`config.mk`:
```
export PLATFORM = ihp-sg13g2
export DESIGN_NAME = serial_alu_seq
export DESIGN_NICKNAME = d
export VERILOG_FILES = /design/src/rtl/serial_alu_seq.sv
export SDC_FILE = /design/constraint.sdc
export NUM_CORES = 1
export LEC_CHECK = 0
export BUFFER_PORTS_ARGS = -buffer_cell sg13g2_buf_2
export CORE_MARGIN = 20
export CORE_UTILIZATION = 38
export DETAILED_ROUTE_END_ITERATION = 8
export PLACE_DENSITY = 0.56
export SYNTH_ARGS = -nofsm -noshare
export SYNTH_HDL_FRONTEND = slang
export SYNTH_SLANG_ARGS = --single-unit
export TNS_END_PERCENT = 50
```
`constraint.sdc`:
```
create_clock -name clk -period 2.8 [get_ports clk]
set_clock_uncertainty 0.05 [all_clocks]
set_input_delay 0.84 -clock clk [delete_from_list [all_inputs] [get_ports clk]]
set_output_delay 0.84 -clock clk [all_outputs]
set_load 0.01 [all_outputs]
```
`src/rtl/serial_alu_seq.sv`:
```
// Bit-serial 16-bit ALU sequencer: latches operands/opcode, walks sl 0..15 with a held ripple carry.
// Optional SERIAL_ALU_FLAGS_EN adds zf/nf/vf status outputs.
module serial_alu_seq (
    input  logic        clk,
    input  logic        rst,
    input  logic        start,
    input  logic [2:0]  op,
    input  logic [15:0] a,
    input  logic [15:0] b,
    output logic        busy,
    output logic        done,
    output logic [3:0]  sl,
    output logic        bit_we,
    output logic        bit_out,
    output logic [15:0] result,
    output logic        cout
`ifdef SERIAL_ALU_FLAGS_EN
    ,
    output logic        zf,
    output logic        nf,
    output logic        vf
`endif
);

    typedef enum logic [1:0] {ST_IDLE, ST_RUN, ST_DONE} state_e;
    typedef enum logic [2:0] {
        OP_ADD, OP_SUB, OP_AND, OP_OR, OP_XOR, OP_NOR, OP_NAND, OP_NOT
    } op_e;

    state_e      state_q, state_d;
    op_e         op_q, op_d;
    logic [15:0] a_q, a_d, b_q, b_d;
    logic [15:0] result_q, result_d;
    logic [3:0]  sl_q, sl_d;
    logic        carry_q, carry_d;
    logic        cout_q, cout_d;
    logic        zf_q, zf_d, nf_q, nf_d, vf_q, vf_d;

    logic a_bit, b_bit, b_eff, fa_sum, fa_carry, slice_bit, is_arith;

    // One full-adder slice plus the gate cells, fed by the mux16-selected operand bits.
    always_comb begin
        a_bit    = a_q[sl_q];
        b_bit    = b_q[sl_q];
        is_arith = (op_q == OP_ADD) || (op_q == OP_SUB);
        b_eff    = (op_q == OP_SUB) ? ~b_bit : b_bit;
        fa_sum   = a_bit ^ b_eff ^ carry_q;
        fa_carry = (a_bit & b_eff) | (carry_q & (a_bit ^ b_eff));
        case (op_q)
            OP_ADD, OP_SUB: slice_bit = fa_sum;
            OP_AND:         slice_bit = a_bit & b_bit;
            OP_OR:          slice_bit = a_bit | b_bit;
            OP_XOR:         slice_bit = a_bit ^ b_bit;
            OP_NOR:         slice_bit = ~(a_bit | b_bit);
            OP_NAND:        slice_bit = ~(a_bit & b_bit);
            OP_NOT:         slice_bit = ~a_bit;
            default:        slice_bit = 1'b0;
        endcase
    end

    always_comb begin
        // NOTE: every *_d starts from its *_q so no path through this block leaves a latch.
        state_d  = state_q;
        op_d     = op_q;
        a_d      = a_q;
        b_d      = b_q;
        result_d = result_q;
        sl_d     = sl_q;
        carry_d  = carry_q;
        cout_d   = cout_q;
        zf_d     = zf_q;
        nf_d     = nf_q;
        vf_d     = vf_q;
        case (state_q)
            ST_IDLE: begin
                if (start) begin
                    state_d  = ST_RUN;
                    op_d     = op_e'(op);
                    a_d      = a;
                    b_d      = b;
                    result_d = 16'h0000;
                    sl_d     = 4'd0;
                    carry_d  = (op_e'(op) == OP_SUB);
                    cout_d   = 1'b0;
                    zf_d     = 1'b0;
                    nf_d     = 1'b0;
                    vf_d     = 1'b0;
                end
            end
            ST_RUN: begin
                result_d[sl_q] = slice_bit;
                carry_d        = is_arith & fa_carry;
                sl_d           = sl_q + 4'd1;
                if (sl_q == 4'd15) begin
                    state_d = ST_DONE;
                    cout_d  = is_arith & fa_carry;
                    zf_d    = (result_d == 16'h0000);
                    nf_d    = result_d[15];
                    // carry_q is the carry into bit 15 in this cycle.
                    vf_d    = is_arith & (carry_q ^ fa_carry);
                end
            end
            ST_DONE: state_d = ST_IDLE;
            default: state_d = ST_IDLE;
        endcase
    end

    // NOTE: state updates use non-blocking assignments so every flop samples pre-edge values.
    always_ff @(posedge clk) begin
        if (rst) begin
            state_q  <= ST_IDLE;
            op_q     <= OP_ADD;
            a_q      <= 16'h0000;
            b_q      <= 16'h0000;
            result_q <= 16'h0000;
            sl_q     <= 4'd0;
            carry_q  <= 1'b0;
            cout_q   <= 1'b0;
        end else begin
            state_q  <= state_d;
            op_q     <= op_d;
            a_q      <= a_d;
            b_q      <= b_d;
            result_q <= result_d;
            sl_q     <= sl_d;
            carry_q  <= carry_d;
            cout_q   <= cout_d;
        end
    end

`ifdef SERIAL_ALU_FLAGS_EN
    always_ff @(posedge clk) begin
        if (rst) begin
            zf_q <= 1'b0;
            nf_q <= 1'b0;
            vf_q <= 1'b0;
        end else begin
            zf_q <= zf_d;
            nf_q <= nf_d;
            vf_q <= vf_d;
        end
    end

    assign zf = zf_q;
    assign nf = nf_q;
    assign vf = vf_q;
`else
    // Flag logic collapses to constants when the status outputs are not built.
    assign zf_q = 1'b0;
    assign nf_q = 1'b0;
    assign vf_q = 1'b0;

    logic unused_flags;
    assign unused_flags = zf_d ^ nf_d ^ vf_d;
`endif

    assign busy    = (state_q == ST_RUN);
    assign done    = (state_q == ST_DONE);
    assign bit_we  = (state_q == ST_RUN);
    assign bit_out = (state_q == ST_RUN) & slice_bit;
    assign sl      = sl_q;
    assign result  = result_q;
    assign cout    = cout_q;

endmodule

```
# After elaboration in Yosys (flattened, before gate mapping)
# Index checks and enable logic that the tools add are counted.
[word_totals]
register_bits = 59
latchBits = 0
ram_bits = 0
rom_bits = 0
input_bits = 38
out_inout_bits = 25
elab_cells = 69
mem_count = 0
[op_classes]
addsub = 1
n_mul = 0
div_mod_pow = 0
magnitude_cmp = 2
eq_ne = 13
n_shift = 0
n_mux = 21
bitwise_logic = 14
reduce_logical = 10
[op_table]
columns = ["operator", "count"]
rows = [
  ["$pmux W16 S2", 1],
  ["$bwmux W16", 1],
  ["$mux W16", 1],
  ["$eq A3 B3 Y1 const B", 4],
  ["$bmux W1 S4", 2],
  ["$pmux W4 S2", 1],
  ["$mux W1", 7],
  ["$pmux W1 S7", 1],
  ["$eq A3 B1 Y1 const B", 2],
  ["$eq A3 B2 Y1 const B", 2],
  ["$reduce_and A2 Y1", 3],
  ["$and A1 B1 Y1", 5],
  ["$lt A4 B5 Y1 const B", 1],
  ["$add A4 B1 Y4 const B", 1],
  ["$demux W1 S4", 1],
  ["$eq A4 B4 Y1 const B", 1],
  ["$ge A4 B1 Y1 const B", 1],
  ["$mux W2", 2],
  ["$mux W4", 1],
  ["$not A1 Y1", 4],
  ["$pmux W1 S2", 2],
  ["$pmux W2 S2", 1],
  ["$logic_not A3 Y1", 1],
  ["$reduce_and A3 Y1", 1],
  ["other kinds (11)", 14],
]

# Logic depth before layout (Yosys ltp)
# Gate-level depths: netlist of the first run.
[logic_depth]
word_depth = 10
mapped_depth = 11
ltp_nobuf = 7

# Least setup slack after synthesis of the first run
# Ideal clock, no wire load.
[synth_path]
path_kind = "reg-to-output"
start = "reg sl_q[1] (netlist: sl[1])"
end = "out bit_out"
arrival_time_ps = 1463
required_ps = 1910
slack_ps = 447
path_stages_with_launch = 9
path_buffers = 2
cell_sequence = "dfrbpq_1 -> buf_16 -> buf_16 -> mux4_1 -> mux4_1 -> and2_1 -> a221oi_1 -> and4_1 -> and4_1"
[synth_between]
elab_chain_len = 8
word_cells_on_any_way = 16
cone_classes = "mux: 6; bitwise: 10"
[synth_rtl]
columns = ["element", "line_no", "rtl"]
rows = [
  ["start: declaration", "34", "logic [3:0] sl_q, sl_d;"],
  ["start signal: assignment", "125", "sl_q <= sl_d;"],
  ["$bmux W1 S4", "44", "b_bit = b_q[sl_q];"],
  ["$mux W1 (implied by the code)", "44", ""],
  ["$not A1 Y1", "46", "b_eff = (op_q == OP_SUB) ? ~b_bit : b_bit;"],
  ["$mux W1", "46", ""],
  ["$xor A1 B1 Y1 (2 in series)", "47", "fa_sum = a_bit ^ b_eff ^ carry_q;"],
  ["$pmux W1 S7 *", "49", "case (op_q)"],
  ["$and A1 B1 Y1 *", "160", "assign bit_out = (state_q == ST_RUN) & slice_bit;"],
  ["end: declaration", "14", "output logic bit_out,"],
]
# Every way passes the cells marked *; elsewhere a longest branch is shown, timed or not. The select of a mux whose other input is x is not followed.

# Final worst setup path of the first run
# Same ends and word-level chain as after synthesis.

==> run metrics, run 1 <==
Place WS between 100 and 150 ps; Power Density roughly 290 mW/mm²; Yosys top cell by area dfrbpq_1; fin nets 528; Worst Tran Pin Value 411 ps; crit path cell chain buf_8, mux4_1, mux4_1, buf_8, or2_1, nand3_1, and4_1, and4_1, buf_2; synth top area cells dfrbpq_1 51%, nand2_1 12%, a21oi_1 7.5%, mux4_1 6.7%, o21ai_1 3.3%; Clk pwr share 0.333; sequential share of power 0.585; n_diodes 0; CTS tree built; Avg Vias per Cell roughly 5.5; Post-DP Area about 0.0066 mm²; Gate Count Post-Synth ~330; period utilization 0.990; Post-Syn Area roughly 0.0057 mm²; average cell area after synthesis 17.1 µm²; worst skew pair latency about 330 ps; register bit total from synthesis a little under 60; crit path max fanout 6; worst vdd ir around 3200 µV; DRC viols 0; total number of vias around 2700; global-route wire length before repair 18100 µm; Worst Path Required ~1900 ps; Syn. warnings 1; Die Area roughly 0.026 mm²; Synth Flop Type dfrbpq_1; Sw Pwr approximately 0.35 mW; Area growth syn-to-layout 25.7%; sequential-to-total area share from yosys stat 0.507; setup violators final 0; fin. max-slew vios 0; Final Wtd Congestion 0.509; total power around 2 mW; switch share 0.173; post-route ant nets 0; Well Taps 0; 1st-pass router iterations 4; max_cap viols 0; htree depth 4; status finished, violations left; FMAX approximately 360 MHz; Final Critical Period around 2800 ps; Final Instance Area 0.00716 mm²; clk buf depth 2; combinational share of power 0.082; DIE WIDTH about 160 µm; max-fanout violation count 1; setup tns final 0 ps; RSZ-0062 raised after global routing yes; layout cell share with drive strength beyond 1 0.189; WL/cell approximately 23 µm; # IOs 63; Buffers on Ports between 60 and 70; hold_ws between 200 and 250 ps; Worst-path clk slew around 30 ps; Synth top cells by count 92 x nand2_1, 59 x dfrbpq_1, 47 x a21oi_1; CP endpoint kind primary output; Pleak between 400 and 500 nW; final count of hold timing violations 0; Initial Util 0.399; Worst Path Arrival 1880 ps; Routed WL around 11000 µm; CTS Buf Count 17; GRT Overall Usage 0.0619; CP max stage delay 270 ps; Core Box Area about 0.014 mm²; gr ovfl total 0; Worst Slack Setup Final around 27 ps; most numerous cell in the Yosys netlist nand2_1; CTS root buf buf_4; die height approximately 160 µm; HP Class flip-flop to flip-flop; unique cell type count in the Yosys netlist 35; initial antenna violation count 0; largest net degree at the start of global routing 17; vias in the first global route around 2800; area share of the largest cell type after synthesis 0.507; fin cells slightly below 500; Slowest cell on crit path mux4_1; Pint 1.69 mW; core occupancy in the finished layout 0.501; failing checks fanout limit; Rows 31; Cells after DPL 460; Max transition margin 0.836; Sink Count 59; startpoint types flip-flop; First DRT Iteration DRCs roughly 110; final HPWL from detailed placement 8850 µm; critical path type flip-flop to primary output; hold-fix buffers at CTS 0
==> final timing paths <==
path | start | end | slack (ps) | depth (start not counted)
max | sl[1] | bit_out | 30 | 9
min | result[6] | result[6] | 240 | 2
max reg2reg | sl[1] | result[14] | 630 | 11
min reg2reg | result[6] | result[6] | 240 | 2
==> flip-flops by register name (all words and copies together) (netlist names) <==
register and count:
a_q 16, b_q 16, carry_q 1, cout 1, op_q 3, result 16
sl 4, state_q 2
==> power groups by stage <==
stage | clock, mW | combinational, mW | sequential [mW]
5_1_grt | 0.736 | 0.189 | 1.20
3_3_place_gp | 0 | 0.156 | 1.21
2_1_floorplan | 0 | 0.120 | 1.20
6_report | 0.681 | 0.169 | 1.20
4_1_cts | 0.699 | 0.160 | 1.20
3_5_place_dp | 0 | 0.158 | 1.21
==> per-layer routing <==
metal | wire length (µm) | global-route usage | up-vias | part of all wire
Metal4 | 91 | 0 | 0 | 0.0080
Metal2 | 6030 | 0.150 | 1200 | 0.53
Metal1 | - | - | 1460 | -
Metal3 | 5290 | 0.103 | 27 | 0.46
Metal5 | 0 | 0 | - | 0
==> critical path: cells and delay by family, from the launching register on <==
kind          cells  cell delay, ps
mux               2             500
buf+inv           3             310
simple gates      4             520
flops             1             230
==> layout by cell type (no fill, tap or decap), drive strengths merged, types with 2 or more instances in the layout <==
master | Yosys | final
nand2 | 92 | 92
dfrbpq | 59 | 59
inv | 7 | 12
nand2b | 8 | 8
o21ai | 21 | 21
a21oi | 47 | 47
buf | 22 | 119
and2 | 4 | 4
nor2b | 3 | 3
mux2 | 6 | 6
nand3 | 17 | 17
nand4 | 2 | 2
or3 | 2 | 2
nor2 | 7 | 7
nor3 | 9 | 9
mux4 | 10 | 10
and4 | 2 | 2
tiehi | 1 | 59
nor4 | 2 | 2
or2 | 3 | 3
xnor2 | 3 | 3
==> final cells by class <==
class / instances / area (µm²)
Clock buffer: 17 / 392
Fill cell: 860 / 7130
Sequential cell: 59 / 2890
Clock inverter: 5 / 27.2
Multi-Input combinational cell: 244 / 2450
Timing Repair Buffer: 102 / 924
Inverter: 7 / 39.9
Tie cell: 59 / 428
==> kinds of logic after synthesis <==
group | share of synthesized area
other cells | 0.00127
xor+xnor | 0.0102
flops | 0.507
compound gates | 0.115
simple gates | 0.219
buf+inv | 0.0608
mux | 0.0863
==> repair_timing <==
item                       4_1_cts  5_1_grt
setup endpoints to repair        1        1
gates cloned                     0        0
setup buffers                    2        9
pin swaps                        0        4
gates resized for setup          5        6
(Power assumes the default switching activity.)
==> run 2, diff against run 1 <==
- PLACE_DENSITY: 0.56 -> 0.65
==> run metrics, run 2 (synthesized netlist as in run 1, its figures left out) <==
CTS Buf Count 17; Die Area between 0.02 and 0.03 mm²; Critical Path Start sl[1]; largest net degree at the start of global routing 17; Area growth syn-to-layout 24.0%; Final Wtd Congestion approximately 0.5; Hold Path Origin result[0]; most frequent cells in the layout 92 x nand2_1, 63 x buf_2, 59 x tiehi; max-fanout violation count 1; Routed WL between 10000 and 15000 µm; Worst-path clk slew 30 ps; RSZ-0062 raised after global routing yes; period utilization 0.974; routed length on Metal2 5980 µm; initial antenna violation count 0; DIE WIDTH around 160 µm; First DRT Iteration DRCs 136; HP Class flip-flop to flip-flop; Rows 31; Multi-input gate area between 0.002 and 0.0025 mm²; crit path max fanout 5; Avg Vias per Cell roughly 5.5; layout cell share with drive strength beyond 1 0.179; clk buf depth 2; hold_ws 236 ps; status finished, violations left; WL Metal3 4780 µm; routed wl Metal4 approximately 230 µm; Power Density around 290 mW/mm²; Max transition margin 0.823; Initial Util 0.399; global-route wire length before repair between 15000 and 20000 µm; commonest non-fill, non-tap cell in the layout nand2_1; total number of vias roughly 2700; Core Box Area 0.0143 mm²; die height 162 µm; DRC viols 0; highest routed layer Metal4; GRT Overall Usage 0.0590; Sink Count 59; Buffers on Ports 62; final HPWL from detailed placement between 8000 and 9000 µm; # IOs 63; critical path type flip-flop to primary output; failing checks fanout limit; Critical R2R Launch sl[1]; CP endpoint kind primary output; FMAX around 370 MHz; Post-DP Area approximately 0.0066 mm²; CTS tree built; WL/cell 22.7 µm; n_diodes 0; startpoint types flip-flop; CTS root buf buf_4; vias in the first global route between 2000 and 3000; Worst Path Arrival 1840 ps; Final Instance Area around 0.0071 mm²; Final Critical Period 2730 ps; worst vdd ir roughly 4000 µV; htree depth 4; post-route ant nets 0; setup violators final 0; Well Taps 0; max_cap viols 0; final count of hold timing violations 0; fin nets 520; Pleak ~480 nW; worst skew pair latency around 330 ps; gr ovfl total 0; Worst Tran Pin Value around 440 ps; fin. max-slew vios 0; fillcell total ~870; 1st-pass router iterations 4; Worst Path Required roughly 1900 ps; Seq. cell area between 0.002 and 0.003 mm²
-- run 2: changes by cell type in the layout (fill, tap and decap cells not counted), sizes merged --
cell / previous run / this run
buf: 119 / 111
-- run 2: where the power goes --
group,internal (mW),switching (mW)
combinational,0.0690,0.0905
sequential,1.18,0.0157
clock,0.435,0.244
-- run 2: cell type report --
type                    count  area share
clock buffers              17      0.0555
tie cells                  59      0.0607
multi-input cells         244       0.347
clock inverters             5     0.00386
repair buffers             94       0.117
inverters                   7     0.00565
flip-flops and latches     59       0.410
-- run 2: final timing paths --
check / end / slack, ps / cells after the start
min reg2reg: result[0] / 240 / 2
max: bit_out / 70 / 7
min: result[0] / 240 / 2
max reg2reg: result[3] / 640 / 8
-- run 2: per-layer routing --
layer | GRT usage | vias up
Metal5 | 0 | -
Metal4 | 0 | 0
Metal3 | 0.0919 | 38
Metal2 | 0.151 | 1190
Metal1 | - | 1441
-- run 2: per-stage QoR --
step | utilization | total power, mW | std cells | setup WS (ps) | setup TNS, ps
floorplan | - | 1.32 | 391 | 447 | 0
global placement | 0.460 | 1.36 | 458 | 233 | 0
detailed placement | 0.460 | 1.37 | 458 | 179 | 0
CTS | 0.491 | 2.05 | 481 | 18.8 | 0
global route | 0.494 | 2.11 | 485 | -34.3 | -34.3
finish | 0.494 | 2.04 | 485 | 72.1 | 0
-- run 2: worst max-delay path, stage by stage, from the launching register on --
cell,delay [ps]
dfrbpq_2,250
mux4_1,270
mux4_1,240
and2_1,120
a221oi_1,160
and4_1,220
and4_1,160
buf_2,90
-- run 2: repair_timing --
| item | CTS | global route |
|---|---|---|
| resized for setup | 5 | 1 |
| hold buffers | 0 | 0 |
| setup buffers | 1 | 4 |
| pin swaps | 0 | 2 |
| setup endpoints to repair | 1 | 1 |
==> run 3, diff against run 2 <==
- CORE_UTILIZATION: 38 -> 30
- PLACE_DENSITY: 0.65 -> 0.54
==> run metrics, run 3 (synthesized netlist as in run 1, its figures left out) <==
status finished, violations left; failing checks fanout limit; post-route ant nets 0; highest routed layer Metal4; Area growth syn-to-layout 23.7%; Worst Path Required 1910 ps; # IOs 63; startpoint types flip-flop; final count of hold timing violations 0; fin nets 520; most frequent cells in the layout 92 x nand2_1, 63 x buf_2, 59 x tiehi; period utilization 0.976; commonest non-fill, non-tap cell in the layout nand2_1; FMAX ~370 MHz; initial antenna violation count 0; n_diodes 0; die height roughly 180 µm; Worst Path Arrival about 1800 ps; Sink Count 59; Core Box Area between 0.015 and 0.02 mm²; fin. max-slew vios 0; DIE WIDTH 178 µm; worst skew pair latency approximately 340 ps; Routed WL approximately 11000 µm; Pleak 722 nW; Cells after DPL around 460; largest net degree at the start of global routing 17; worst vdd ir 3720 µV; RSZ-0062 raised after global routing yes; max-fanout violation count 1; max_cap viols 0; fin cells between 400 and 500; Die Area approximately 0.032 mm²; CTS Buf Count 17; CP endpoint kind primary output; Final Critical Period about 2700 ps; crit path cell chain buf_8, mux4_1, mux4_1, mux2_1, or3_2, and4_1, and4_1, buf_2; Worst-path clk slew 30 ps; Avg Vias per Cell 5.41; Worst Slack Setup Final around 68 ps; HP Class flip-flop to flip-flop; DRC viols 0; layout cell share with drive strength beyond 1 0.177; CTS tree built; total number of vias 2622; Final Wtd Congestion approximately 0.50; Initial Util 0.314; First DRT Iteration DRCs ~110; htree depth 4; Post-DP Area approximately 0.0066 mm²; WL/cell 23.6 µm; vias in the first global route about 2700; CTS root buf buf_4; Max transition margin 0.845; Place WS around 170 ps; WL Metal3 5140 µm; Slowest cell on crit path dfrbpq_2; Rows 35; global-route wire length before repair roughly 17000 µm; crit path max fanout 5; clk buf depth 2; GRT Overall Usage 0.0507; Power Density roughly 290 mW/mm²; 1st-pass router iterations 4; Final Instance Area 0.00704 mm²; gr ovfl total 0; CP max stage delay 250 ps; Well Taps 0; critical path type flip-flop to primary output; Buffers on Ports 62; Worst Tran Pin Value roughly 390 ps; routed length on Metal2 just over 6000 µm; setup violators final 0; routed wl Metal4 between 100 and 150 µm; final HPWL from detailed placement just over 9000 µm
run 3: cell types whose count changed in the layout (fill, tap and decap cells not counted):
cell   delta
buf_1     +1
buf_8     -1
run 3: metal layers:
metal	GRT usage	vias up
Metal5	0	-
Metal4	0.000722	0
Metal3	0.0819	32
Metal2	0.125	1148
Metal1	-	1442
run 3: through the flow:
stage	util	power, mW	setup TNS (ps)	hold slack, ps
6_report	0.388	2.04	0	237
3_3_place_gp	0.362	1.36	0	227
2_1_floorplan	-	1.32	0	227
5_1_grt	0.388	2.12	-17.3	250
3_5_place_dp	0.362	1.37	0	231
4_1_cts	0.386	2.06	0	241
run 3: area by class of cell:
type | count | area [µm²]
Multi-Input combinational cell | 244 | 2450
Clock inverter | 5 | 27.2
Inverter | 7 | 39.9
Clock buffer | 17 | 392
Fill cell | 1176 | 11100
Timing Repair Buffer | 94 | 813
Tie cell | 59 | 428
Sequential cell | 59 | 2890
run 3: final timing paths:
path,start,to,slack (ps),cells past startpoint
worst max-delay path,sl[1],bit_out,70,8
worst min-delay path,result[12],result[12],240,2
worst max register to register,sl[1],result[1],650,9
worst min register to register,result[12],result[12],240,2
run 3: worst max-delay path, delay by kind of cell (launching register included):
family	cells	cell delay [ps]
buffers and inverters	2	210
and+or+nand+nor	3	420
muxes	3	640
DFF	1	250
run 3: where the power goes:
| part | internal [mW] | switching, mW |
|---|---|---|
| registers | 1.18 | 0.0158 |
| logic | 0.0687 | 0.0904 |
| clock network | 0.435 | 0.249 |
| total | 1.69 | 0.355 |
run 3: timing repair:
action | in CTS | in global routing
setup buffers | 1 | 4
endpoints found under the hold margin | 0 | 0
pin swaps | 0 | 2
endpoints found under the setup margin | 1 | 1
resized for setup | 4 | 0
hold buffers | 0 | 0
